**config.mk**
```make
export PLATFORM = asap7
export DESIGN_NAME = spi_xfer_ctrl
export DESIGN_NICKNAME = d
export VERILOG_FILES = /design/src/rtl/spi_xfer_ctrl.sv
export SDC_FILE = /design/constraint.sdc
export NUM_CORES = 1
export LEC_CHECK = 0
export BUFFER_PORTS_ARGS = -buffer_cell BUFx2_ASAP7_75t_R
export CAP_MARGIN = 5
export CORE_AREA = 2 2 8.6 8.8
export CORNER = BC
export DETAILED_ROUTE_END_ITERATION = 8
export DIE_AREA = 0 0 10.6 10.8
export GPL_TIMING_DRIVEN = 0
export PLACE_DENSITY = 0.86
export SLEW_MARGIN = 20
export SYNTH_ARGS = -nofsm -noshare
export SYNTH_HDL_FRONTEND = slang
export SYNTH_SLANG_ARGS = --single-unit
```
**constraint.sdc**
```tcl
# times in ps, capacitances in fF
create_clock -name sys_clk -period 644 [get_ports sys_clk]
set_input_delay 64.4 -clock sys_clk [delete_from_list [all_inputs] [get_ports sys_clk]]
set_output_delay 64.4 -clock sys_clk [all_outputs]
set_load 2 [all_outputs]
```
**src/rtl/spi_xfer_ctrl.sv**
```systemverilog
// SPI transfer sequencer: frames cs_n/tip around the clkgen edge pulses.
// Optional CS setup/hold delay states are built when SPI_CS_DELAY_EN is defined.
module spi_xfer_ctrl #(
  parameter int LEN_WIDTH = 7,
  parameter int DLY_WIDTH = 8
) (
  input  logic                 sys_clk,
  input  logic                 rst,
  input  logic                 start,
  input  logic                 abort,
  input  logic [LEN_WIDTH-1:0] char_len,
  input  logic [DLY_WIDTH-1:0] cs_setup,
  input  logic [DLY_WIDTH-1:0] cs_hold,
  input  logic                 shift_i,
  input  logic                 sample_i,
  output logic                 tip,
  output logic                 cs_n,
  output logic                 busy,
  output logic                 done,
  output logic                 aborted,
  output logic [LEN_WIDTH:0]   bit_cnt
);

  localparam logic [1:0] S_IDLE  = 2'd0;
  localparam logic [1:0] S_XFER  = 2'd2;
`ifdef SPI_CS_DELAY_EN
  localparam logic [1:0] S_SETUP = 2'd1;
  localparam logic [1:0] S_HOLD  = 2'd3;
`endif

  logic [1:0]           state;
  logic [LEN_WIDTH-1:0] len_q;
  logic [LEN_WIDTH+1:0] edge_cnt;
  logic [LEN_WIDTH+1:0] edge_nxt;
  logic [LEN_WIDTH+1:0] target;
  logic [LEN_WIDTH:0]   frame_len;
  logic                 edge_p;
  logic                 last_edge;

  // Length 0 means a full 2^LEN_WIDTH-bit frame; two clock edges per bit.
  assign frame_len = (len_q == '0) ? {1'b1, {LEN_WIDTH{1'b0}}}
                                   : {1'b0, len_q};
  assign target    = {frame_len, 1'b0};
  assign edge_p    = shift_i | sample_i;
  assign edge_nxt  = edge_cnt + 1'b1;
  assign last_edge = edge_p && (edge_nxt == target);

`ifdef SPI_CS_DELAY_EN
  logic [DLY_WIDTH-1:0] setup_q;
  logic [DLY_WIDTH-1:0] hold_q;
  logic [DLY_WIDTH-1:0] dly_cnt;
  logic [DLY_WIDTH-1:0] dly_nxt;

  assign dly_nxt = dly_cnt + 1'b1;
`else
  logic unused_dly;

  assign unused_dly = ^{cs_setup, cs_hold};
`endif

  always_ff @(posedge sys_clk or posedge rst) begin
    if (rst) begin
      state    <= S_IDLE;
      tip      <= 1'b0;
      cs_n     <= 1'b1;
      busy     <= 1'b0;
      done     <= 1'b0;
      aborted  <= 1'b0;
      bit_cnt  <= '0;
      edge_cnt <= '0;
      len_q    <= '0;
`ifdef SPI_CS_DELAY_EN
      setup_q  <= '0;
      hold_q   <= '0;
      dly_cnt  <= '0;
`endif
    end else begin
      done    <= 1'b0;
      aborted <= 1'b0;
      unique case (state)
        S_IDLE: begin
          if (start && !abort) begin
            len_q    <= char_len;
            bit_cnt  <= '0;
            edge_cnt <= '0;
            cs_n     <= 1'b0;
            busy     <= 1'b1;
`ifdef SPI_CS_DELAY_EN
            setup_q  <= cs_setup;
            hold_q   <= cs_hold;
            dly_cnt  <= '0;
            if (cs_setup != '0) begin
              state <= S_SETUP;
            end else begin
              tip   <= 1'b1;
              state <= S_XFER;
            end
`else
            tip      <= 1'b1;
            state    <= S_XFER;
`endif
          end
        end
`ifdef SPI_CS_DELAY_EN
        S_SETUP: begin
          dly_cnt <= dly_nxt;
          if (abort) begin
            cs_n    <= 1'b1;
            busy    <= 1'b0;
            aborted <= 1'b1;
            state   <= S_IDLE;
          end else if (dly_nxt == setup_q) begin
            tip   <= 1'b1;
            state <= S_XFER;
          end
        end
`endif
        S_XFER: begin
          if (abort) begin
            tip     <= 1'b0;
            cs_n    <= 1'b1;
            busy    <= 1'b0;
            aborted <= 1'b1;
            state   <= S_IDLE;
          end else begin
            if (edge_p) edge_cnt <= edge_nxt;
            if (sample_i) bit_cnt <= bit_cnt + 1'b1;
            if (last_edge) begin
              tip <= 1'b0;
`ifdef SPI_CS_DELAY_EN
              dly_cnt <= '0;
              if (hold_q != '0) begin
                state <= S_HOLD;
              end else begin
                cs_n  <= 1'b1;
                busy  <= 1'b0;
                done  <= 1'b1;
                state <= S_IDLE;
              end
`else
              cs_n  <= 1'b1;
              busy  <= 1'b0;
              done  <= 1'b1;
              state <= S_IDLE;
`endif
            end
          end
        end
`ifdef SPI_CS_DELAY_EN
        S_HOLD: begin
          dly_cnt <= dly_nxt;
          if (abort) begin
            cs_n    <= 1'b1;
            busy    <= 1'b0;
            aborted <= 1'b1;
            state   <= S_IDLE;
          end else if (dly_nxt == hold_q) begin
            cs_n  <= 1'b1;
            busy  <= 1'b0;
            done  <= 1'b1;
            state <= S_IDLE;
          end
        end
`endif
        default: begin
          tip   <= 1'b0;
          cs_n  <= 1'b1;
          busy  <= 1'b0;
          state <= S_IDLE;
        end
      endcase
    end
  end

endmodule
```
==> results of run 1 <==
## worst max-delay path by stage
stage	startpoint	to	slack, ps	cells past startpoint
6_report	edge_cnt[1]$_DFFE_PP0P_	cs_n$_DFFE_PP1P_	383	7
5_1_grt	edge_cnt[1]$_DFFE_PP0P_	cs_n$_DFFE_PP1P_	376	7
4_1_cts	edge_cnt[1]$_DFFE_PP0P_	cs_n$_DFFE_PP1P_	382	7
3_5_place_dp	edge_cnt[1]$_DFFE_PP0P_	cs_n$_DFFE_PP1P_	389	7
3_3_place_gp	edge_cnt[1]$_DFFE_PP0P_	cs_n$_DFFE_PP1P_	391	7
2_1_floorplan	edge_cnt[4]$_DFFE_PP0P_	cs_n$_DFFE_PP1P_	401	7
## registers in the layout (all words and copies together) (netlist names)
name,count
aborted,1
bit_cnt,8
busy,1
cs_n,1
done,1
edge_cnt,9
len_q,7
## metal layers
metal	up-vias	track usage (%)	wire length, um
M3	96	8.854	191
M4	14	2.689	54
M6	0	0	0
M7	-	0	0
M2	885	9.564	145
M1	649	-	-
M5	0	1.780	15
## area by class of cell
type	instances	area, um^2
Timing Repair Buffer	24	1.750
Clock buffer	4	0.3937
Tie cell	28	1.225
Fill cell	242	13.41
Inverter	24	1.050
Sequential cell	28	10.61
Tap cell	48	1.400
Multi-Input combinational cell	109	11.75
Buffer	9	0.7436
## logic make-up (layout without fill, tap and decap cells)
logic type      Yosys count  count (layout)  share of synthesized area (%)
flops                    28              28                          43.86
buf+inv                  33              61                          7.410
xor+xnor                 12              12                          8.012
compound gates           47              47                          21.02
other cells               1              28                         0.1807
simple gates             50              50                          19.52
## power by group
group          switching [uW]  internal (uW)  total, uW
clock                    19.1           13.4       32.5
sequential               9.71           56.5       66.3
combinational            23.5           29.6       53.1
total                    52.3           99.6        152
## Yosys cell counts (4+ instances only)
| cell type | instances | area [um^2] |
|---|---|---|
| DFFASRHQNx1 | 28 | 10.61 |
| INVx1 | 24 | 1.050 |
| OA21x2 | 18 | 1.837 |
| AO21x1 | 11 | 0.9623 |
| NAND2x1 | 11 | 0.9623 |
| OAI21x1 | 11 | 1.283 |
| AND2x2 | 9 | 0.7873 |
| OR3x1 | 8 | 0.6998 |
| AND3x1 | 7 | 0.6124 |
| BUFx2 | 7 | 0.5103 |
| XNOR2x2 | 7 | 1.123 |
| XOR2x2 | 4 | 0.6415 |
## metrics by stage
stage,total power (uW),instance area [um^2],utilization [%]
2_1_floorplan,113.3,25.38,-
3_3_place_gp,120.2,28.53,67.39
3_5_place_dp,121.0,28.53,67.39
4_1_cts,152.8,28.93,68.32
5_1_grt,157.1,28.93,68.32
6_report,151.9,28.93,68.32
==> results.py, run 1 <==
metrics = {
    "outcome": {
        "outcome": "finished clean",
    },
    "sta": {
        "whs_ps": 37.38,
        "layout_setup_ws_ps": 383.0,
        "slew_violations": 0,
        "hold_violations": 0,
        "skew_ps": 3.246,
        "rsz0062_at_grt": "false",
        "fin_tns_setup_ps": 0,
        "period_needed_ps": 261.0,
        "worst_slew_pin_slew_ps": 172.4,
        "min_period_over_period_pct": 40.52,
        "setup_viol": 0,
        "fmax_mhz": 3832,
        "relSlewSlack_pct": 46.13,
    },
    "setup_path": {
        "crit_required_ps": 669,
        "crit_path_max_incr_delay_ps": 63,
        "crit_slowest_cell": "DFFASRHQNx1",
        "rr_worst_depth": 7,
        "crit_path_max_fanout": 7,
        "crit_type": "flip-flop to flip-flop",
        "cp-end-kind": "flip-flop",
        "cp_common_cell": "OR5x1",
        "critPathArrivalTime_ps": 286,
        "rrSetupSlack_ps": 383,
        "cpLargestDelayFamily": "simple AND/OR/NAND/NOR gates",
        "r2r-end": "cs_n$_DFFE_PP1P_",
        "cp-start-kind": "flip-flop",
        "crit_path_cell_trace": "OR5x1, BUFx3, OR3x2, OR2x6, XNOR2x1, OR5x1, AOI22x1",
        "timing.rr.start": "edge_cnt[1]$_DFFE_PP0P_",
        "path_buf_inv": 1,
    },
    "cells_and_area": {
        "n_antenna_cell": 0,
        "final_cells": 274,
        "drive_gt1_share_pct": 36.28,
        "mostFrequentLayoutCell": "BUFx2",
        "final_nets": 256,
        "area_growth_pct": 19.52,
        "final_cell_mix": "BUFx2, DFFASRHQNx1, TIEHIx1, INVx1, OA21x2",
    },
    "pwr": {
        "p_per_area_mw_per_mm2": 5251,
        "ir_worst_vdd_mv": 1.054,
        "p_leak_uw": 0.01431,
    },
    "floorplan": {
        "placeableCoreArea_um2": 42.34,
        "io_pins": 42,
        "initial_core_util_pct": 57.16,
        "die_y_um": 10.80,
        "dieArea_um2": 114.5,
        "rows": 24,
        "fp.dieW_um": 10.60,
    },
    "global_routing": {
        "grt_pass1_wl_um": 699,
        "grt_overflow": 0,
        "grt_use_total_pct": 4.665,
        "grt_pass1_vias": 1518,
        "grt_start_max_net_pins": 29,
    },
    "clock_network": {
        "tritoncts": "built",
        "clk_pin_slew_ps": 33,
        "holdBufCountCts": 0,
        "cts_buffers": 3,
        "max-clock-path-buffers": 2,
        "cts_sinks": 28,
        "h-tree-depth": 1,
        "postCtsSetupRepairBufs": 0,
        "root_buffer": "BUFx2",
        "clock_latency_ps": 38,
        "cts_resized": 0,
    },
    "placement": {
        "gp_congestion": 0.5251,
        "portBuffers": 24,
        "place_inst": 270,
        "place_ws_ps": 388.7,
        "place_hpwl_um": 319,
    },
    "drt": {
        "drt_pass1_iterations": 4,
        "viasPerCell": 6.000,
        "wl_per_cell_um": 1.482,
        "wirelength_um": 406,
        "num_vias": 1644,
        "drcViolationCount": 0,
        "ant_nets": 0,
        "drt_iter0_markers": 37,
    },
    "hold_path": {
        "holdCritPathClass": "input pin to flip-flop",
        "hold_start": "char_len[3]",
        "whs_path_depth": 2,
        "hold_path_end": "len_q[3]$_DFFE_PP0P_",
    },
    "synthesis": {
        "synth_area_um2": 24.20,
        "syn-mean-instance-area_um2": 0.1415,
        "synth_seq_cells": 28,
        "ys.flop_type": "DFFASRHQNx1",
        "async_flop_share_pct": 100.0,
        "yosysSeqAreaShare_pct": 43.86,
        "yosysWarnings": 1,
        "ys_types": 30,
        "synthCells": 171,
    },
    "run": {
        "cap_violations": 0,
    },
}
Note: power is estimated with default switching activity, not from simulation.
==> inputs of run 2 (changes only) <==
--- a/config.mk
+++ b/config.mk
@@ -5,14 +5,15 @@
 export SDC_FILE = /design/constraint.sdc
 export NUM_CORES = 1
 export LEC_CHECK = 0
+export ABC_AREA = 1
 export BUFFER_PORTS_ARGS = -buffer_cell BUFx2_ASAP7_75t_R
 export CAP_MARGIN = 5
-export CORE_AREA = 2 2 8.6 8.8
+export CORE_AREA = 2 2 8.8 9
 export CORNER = BC
 export DETAILED_ROUTE_END_ITERATION = 8
-export DIE_AREA = 0 0 10.6 10.8
+export DIE_AREA = 0 0 10.8 11
 export GPL_TIMING_DRIVEN = 0
-export PLACE_DENSITY = 0.86
+export PLACE_DENSITY = 0.83
 export SLEW_MARGIN = 20
 export SYNTH_ARGS = -nofsm -noshare
 export SYNTH_HDL_FRONTEND = slang
==> constraint.sdc (replaced) <==
# times in ps, capacitances in fF
create_clock -name sys_clk -period 260 [get_ports sys_clk]
set_input_delay 26 -clock sys_clk [delete_from_list [all_inputs] [get_ports sys_clk]]
set_output_delay 26 -clock sys_clk [all_outputs]
set_load 2 [all_outputs]
==> results.py, run 2 <==
metrics = {
    "outcome": {
        "outcome": "finished clean",
    },
    "floorplan": {
        "placeableCoreArea_um2": 45.20,
        "die_y_um": 11,
        "fp.dieW_um": 10.80,
        "io_pins": 42,
        "rows": 25,
        "initial_core_util_pct": 53.94,
        "dieArea_um2": 118.8,
    },
    "cells_and_area": {
        "final_cell_mix": "BUFx2, INVx1, DFFASRHQNx1, TIEHIx1, NOR2x1",
        "area_growth_pct": 21.89,
        "fin_util_pct": 65.74,
        "n_antenna_cell": 0,
        "top_register": "edge_cnt",
        "mostFrequentLayoutCell": "BUFx2",
        "n_fill_cell": 263,
        "drive_gt1_share_pct": 28.99,
        "largest_reg_flops": 9,
        "reg_top3": "edge_cnt (9), bit_cnt (8), len_q (7)",
        "final_nets": 268,
    },
    "synthesis": {
        "ys_types": 30,
        "ys.flop_type": "DFFASRHQNx1",
        "synth_top_cell_area_share_pct": 43.54,
        "synthCells": 174,
        "synth-adder-area-share_pct": 0,
        "yosysSeqAreaShare_pct": 43.54,
        "synth_area_um2": 24.38,
        "netlist_top_cells_count": "INVx1, DFFASRHQNx1, NOR2x1, AO21x1, NAND2x1",
        "syn-mean-instance-area_um2": 0.1401,
        "async_flop_share_pct": 100.0,
        "yosys.area_share.simple_pct": 24.22,
        "yosys.area.top_type": "DFFASRHQNx1",
        "yosysWarnings": 1,
        "synth_seq_cells": 28,
        "synth_area_leaders": "DFFASRHQNx1, NOR2x1, INVx1, XOR2x2, AO21x1",
        "synth_compound_area_share_pct": 15.07,
        "synth_comb_area_leader": "simple AND/OR/NAND/NOR gates",
        "synth_xor_xnor_area_share_pct": 8.074,
        "yosysMostFrequentCell": "INVx1",
    },
    "clock_network": {
        "root_buffer": "BUFx2",
        "cts_sinks": 28,
        "h-tree-depth": 1,
        "clock_latency_ps": 38,
        "max-clock-path-buffers": 2,
        "tritoncts": "built",
        "cts_buffers": 3,
        "clk_pin_slew_ps": 36,
        "cts_resized": 0,
    },
    "setup_path": {
        "crit_path_cell_trace": "NOR2x2, NAND2x2, NOR2x2, XOR2x2, XOR2x2, AOI21x1, AND2x2, OAI21x1",
        "cp-start-kind": "flip-flop",
        "cp-end-kind": "flip-flop",
        "crit_path_max_fanout": 6,
        "timing.rr.start": "edge_cnt[0]$_DFFE_PP0P_",
        "cpLargestDelayFamily": "simple AND/OR/NAND/NOR gates",
        "crit_slowest_cell": "DFFASRHQNx1",
        "startpoint": "edge_cnt[0]$_DFFE_PP0P_",
        "path_buf_inv": 0,
        "critPathArrivalTime_ps": 256,
        "crit_type": "flip-flop to flip-flop",
        "crit_path_max_incr_delay_ps": 63,
        "rrSetupSlack_ps": 31,
        "crit_required_ps": 288,
    },
    "drt": {
        "ant_nets": 0,
        "wl_m3_um": 199,
        "drt-m2-wl_um": 144,
        "viasPerCell": 5.438,
        "wirelength_um": 400,
        "drcViolationCount": 0,
        "num_vias": 1566,
        "wl_m4_um": 32,
        "drt_pass1_iterations": 3,
        "drt_iter0_markers": 27,
        "wl_per_cell_um": 1.389,
    },
    "sta": {
        "skew_ps": 3.445,
        "min_period_over_period_pct": 87.93,
        "rsz0062_at_grt": "false",
        "period_needed_ps": 228.6,
        "worst_slew_pin_slew_ps": 174.2,
        "relSlewSlack_pct": 45.56,
        "slew_violations": 0,
        "setup_viol": 0,
        "hold_violations": 0,
        "fmax_mhz": 4374,
        "fin_tns_setup_ps": 0,
    },
    "pwr": {
        "ir_worst_vdd_mv": 3.097,
        "p_leak_uw": 0.01388,
        "p_per_area_mw_per_mm2": 13520,
    },
    "run": {
        "cap_violations": 0,
    },
    "global_routing": {
        "grt_pass1_vias": 1444,
        "grt_overflow": 0,
        "grt_use_total_pct": 4.289,
        "grt_pass1_wl_um": 661,
        "grt_start_max_net_pins": 29,
    },
    "hold_path": {
        "hold_start": "char_len[2]",
        "holdCritPathClass": "input pin to flip-flop",
    },
    "placement": {
        "gp_congestion": 0.5262,
        "place_hpwl_um": 329,
        "portBuffers": 25,
    },
}
-- run 2: cell types whose count changed in the layout (fill, tap and decap cells not counted), sizes merged, moves of 4 or more --
cell	delta
OR3	-10
AND2	-5
BUF	+4
OAI21	-4
XOR2	+5
NOR2	+22
AOI21	+4
INV	+14
OA21	-16
XNOR2	-5
-- run 2: layout make-up --
type	instances	area (um^2)	area share, %
multi-input combinational	103	11.55	38.86
sequential	28	10.61	35.72
timing repair buffer	33	2.406	8.096
inverter	37	1.648	5.545
tap	50	1.458	4.907
tie	28	1.225	4.122
buffer	5	0.5249	1.766
clock buffer	3	0.2187	0.7360
clock inverter	1	0.07290	0.2453
-- run 2: path summary, 6_finish.rpt --
| check | endpoint | cells after the start |
|---|---|---|
| max | busy$_DFFE_PP0P_ | 8 |
| min | len_q[2]$_DFFE_PP0P_ | 3 |
| max reg2reg | busy$_DFFE_PP0P_ | 8 |
| min reg2reg | edge_cnt[5]$_DFFE_PP0P_ | 1 |
| max in group asynchronous | cs_n$_DFFE_PP1P_ | 2 |
| min in group asynchronous | bit_cnt[2]$_DFFE_PP0P_ | 2 |
-- run 2: logic make-up after synthesis --
logic type | after synthesis
AO/OA/AOI/OAI | 33
buffers and inverters | 42
flip-flops | 28
AND/OR/NAND/NOR | 58
XOR/XNOR | 12
other | 1
-- run 2: report_power, final --
part / internal, uW / switching, uW / total, uW
registers: 146 / 28.4 / 175
logic: 76.4 / 82.4 / 159
clock network: 18.3 / 50.0 / 68.3
-- run 2: tightest hold or removal path, cell delays in order --
cell and delay [ps]:
BUFx2 10, BUFx2 12, AO21x1 14
-- run 2: stage by stage --
stage          total power (uW)  hold slack [ps]  std cells  cell area, um^2  setup WS, ps
2_1_floorplan             310.4            26.68        201            25.56         47.42
3_3_place_gp              333.1            40.72        276            28.84         37.62
3_5_place_dp              335.4            40.93        276            28.84         35.65
4_1_cts                   404.4            6.955        288            29.71         32.05
5_1_grt                   418.0            4.955        288            29.71         25.82
6_report                  401.8            7.911        288            29.71         31.39
-- run 2: per-layer routing --
metal	GRT usage, %	share of wire, %
M2	8.808	36
M3	8.574	50
M4	1.460	8.0
M5	2.061	5.8
M6	0	0
M7	0	0
-- run 2: what timing repair did --
item	CTS	global route
hold buffers	8	0
setup buffers	0	0
hold endpoints to repair	8	0
==> inputs of run 3 (changes only) <==
--- a/config.mk
+++ b/config.mk
@@ -5,15 +5,14 @@
 export SDC_FILE = /design/constraint.sdc
 export NUM_CORES = 1
 export LEC_CHECK = 0
-export ABC_AREA = 1
 export BUFFER_PORTS_ARGS = -buffer_cell BUFx2_ASAP7_75t_R
 export CAP_MARGIN = 5
-export CORE_AREA = 2 2 8.8 9
+export CORE_AREA = 1 1 7.8 8
 export CORNER = BC
 export DETAILED_ROUTE_END_ITERATION = 8
-export DIE_AREA = 0 0 10.8 11
+export DIE_AREA = 0 0 8.8 9
 export GPL_TIMING_DRIVEN = 0
-export PLACE_DENSITY = 0.83
+export PLACE_DENSITY = 0.82
 export SLEW_MARGIN = 20
 export SYNTH_ARGS = -nofsm -noshare
 export SYNTH_HDL_FRONTEND = slang
==> results.py, run 3 (synthesized netlist as in run 1, its figures left out) <==
metrics = {
    "clock_network": {
        "cts_resized": 0,
        "cts_buffers": 3,
        "h-tree-depth": 1,
        "clock_latency_ps": 38,
        "root_buffer": "BUFx2",
        "clk_pin_slew_ps": 33,
        "tritoncts": "built",
        "cts_sinks": 28,
        "max-clock-path-buffers": 2,
    },
    "pwr": {
        "ir_worst_vdd_mv": 3.151,
        "clockPowerShare_pct": 20.9,
        "power_uw": 387.7,
        "p_per_area_mw_per_mm2": 12880,
        "p_leak_uw": 0.01542,
        "netSwitchingPower_uw": 132.6,
        "seqPwrFrac_pct": 41.6,
        "netSwitchingFraction_pct": 34.22,
        "intPower_uw": 255.0,
        "comb_power_share_pct": 37.5,
    },
    "cells_and_area": {
        "final_cell_mix": "BUFx2, DFFASRHQNx1, TIEHIx1, INVx1, OA21x2",
        "drive_gt1_share_pct": 40.00,
        "fin_util_pct": 66.05,
        "mostFrequentLayoutCell": "BUFx2",
        "n_fill_cell": 264,
        "n_antenna_cell": 0,
        "top_register": "edge_cnt",
        "final_cells": 290,
        "area_growth_pct": 24.34,
        "final_nets": 270,
        "largest_reg_flops": 9,
        "reg_top3": "edge_cnt (9), bit_cnt (8), len_q (7)",
    },
    "sta": {
        "relSlewSlack_pct": 46.74,
        "rsz0062_at_grt": "false",
        "whs_ps": 5.415,
        "period_needed_ps": 251.2,
        "fin_tns_setup_ps": 0,
        "fmax_mhz": 3981,
        "hold_violations": 0,
        "setup_viol": 0,
        "slew_violations": 0,
        "worst_slew_pin_slew_ps": 170.4,
        "min_period_over_period_pct": 96.60,
        "skew_ps": 2.993,
    },
    "drt": {
        "viasPerCell": 5.786,
        "wl_m3_um": 200,
        "wl_per_cell_um": 1.328,
        "drt_pass1_iterations": 2,
        "drt-m2-wl_um": 140,
        "wl_m4_um": 29,
        "wirelength_um": 385,
        "num_vias": 1678,
        "drcViolationCount": 0,
        "drt_iter0_markers": 12,
        "ant_nets": 0,
    },
    "setup_path": {
        "crit_path_cell_trace": "BUFx6f, OR5x1, BUFx3, OR3x2, OR2x6, XNOR2x1, OR5x1, AOI22x1",
        "crit_slowest_cell": "DFFASRHQNx1",
        "cpLargestDelayFamily": "simple AND/OR/NAND/NOR gates",
        "critPathArrivalTime_ps": 278,
        "cp-start-kind": "flip-flop",
        "crit_path_max_incr_delay_ps": 48,
        "crit_type": "flip-flop to flip-flop",
        "crit_required_ps": 287,
        "cp-end-kind": "flip-flop",
        "path_buf_inv": 2,
        "cp_common_cell": "OR5x1",
        "crit_path_max_fanout": 8,
    },
    "floorplan": {
        "die_y_um": 9,
        "dieArea_um2": 79.20,
        "io_pins": 42,
        "rows": 25,
        "fp.dieW_um": 8.800,
        "initial_core_util_pct": 53.12,
        "placeableCoreArea_um2": 45.56,
    },
    "run": {
        "cap_violations": 0,
    },
    "hold_path": {
        "holdCritPathClass": "input pin to flip-flop",
    },
    "placement": {
        "place_inst": 272,
        "place_hpwl_um": 299.8,
        "gp_congestion": 0.4996,
        "portBuffers": 24,
    },
    "global_routing": {
        "grt_use_total_pct": 6.476,
        "grt_pass1_wl_um": 671,
        "grt_start_max_net_pins": 29,
        "grt_pass1_vias": 1709,
        "grt_overflow": 0,
    },
    "outcome": {
        "outcome": "finished clean",
    },
}
run 3: timing repair:
| action | CTS | global route |
|---|---|---|
| pin swaps | 0 | 0 |
| setup buffers | 1 | 5 |
| gates cloned | 0 | 0 |
| setup endpoints to repair | 1 | 2 |
| hold endpoints to repair | 8 | 0 |
| hold buffers | 8 | 0 |
run 3: area by class of cell:
type / count / area, um^2 / share of cell area [%]
clock buffers: 4 / 0.3937 / 1.308
inverters: 24 / 1.050 / 3.488
well taps: 50 / 1.458 / 4.845
plain buffers: 9 / 0.7436 / 2.471
repair buffers: 38 / 2.858 / 9.496
multi-input cells: 109 / 11.75 / 39.05
tie cells: 28 / 1.225 / 4.070
flip-flops and latches: 28 / 10.61 / 35.27
run 3: worst paths after layout:
path	startpoint	end	slack [ps]	depth (start not counted)
max	edge_cnt[0]$_DFFE_PP0P_	cs_n$_DFFE_PP1P_	9	8
min	start	cs_n$_DFFE_PP1P_	5	3
max reg2reg	edge_cnt[0]$_DFFE_PP0P_	cs_n$_DFFE_PP1P_	9	8
min reg2reg	bit_cnt[0]$_DFFE_PP0P_	bit_cnt[0]$_DFFE_PP0P_	53	1
max in group asynchronous	rst	cs_n$_DFFE_PP1P_	174	2
min in group asynchronous	rst	bit_cnt[2]$_DFFE_PP0P_	26	2
run 3: power groups by stage:
stage | Combinational (uW) | Sequential [uW] | Clock (uW)
after global routing | 152 | 163 | 85.6
final | 145 | 161 | 81.1
after CTS | 138 | 163 | 82.1
after floorplan | 116 | 165 | 0
after detailed placement | 131 | 168 | 0
after global placement | 130 | 168 | 0
run 3: through the flow:
step,setup slack (ps),area (um^2)
after global routing,3.612,30.09
after floorplan,17.45,25.38
after CTS,2.062,29.66
after global placement,5.630,28.59
final,8.836,30.09
after detailed placement,4.543,28.59
run 3: per-layer routing:
layer	part of all wire (%)	vias up	global-route usage, %
M7	0	-	0
M4	7.5	15	1.979
M3	52	59	14.62
M1	-	676	-
M6	0	0	0
M2	36	928	12.51
M5	3.6	0	2.250
run 3: worst min-delay path, cell delays in order:
cell and delay, ps:
BUFx2 12, AO21x1 14, AOI22x1 7
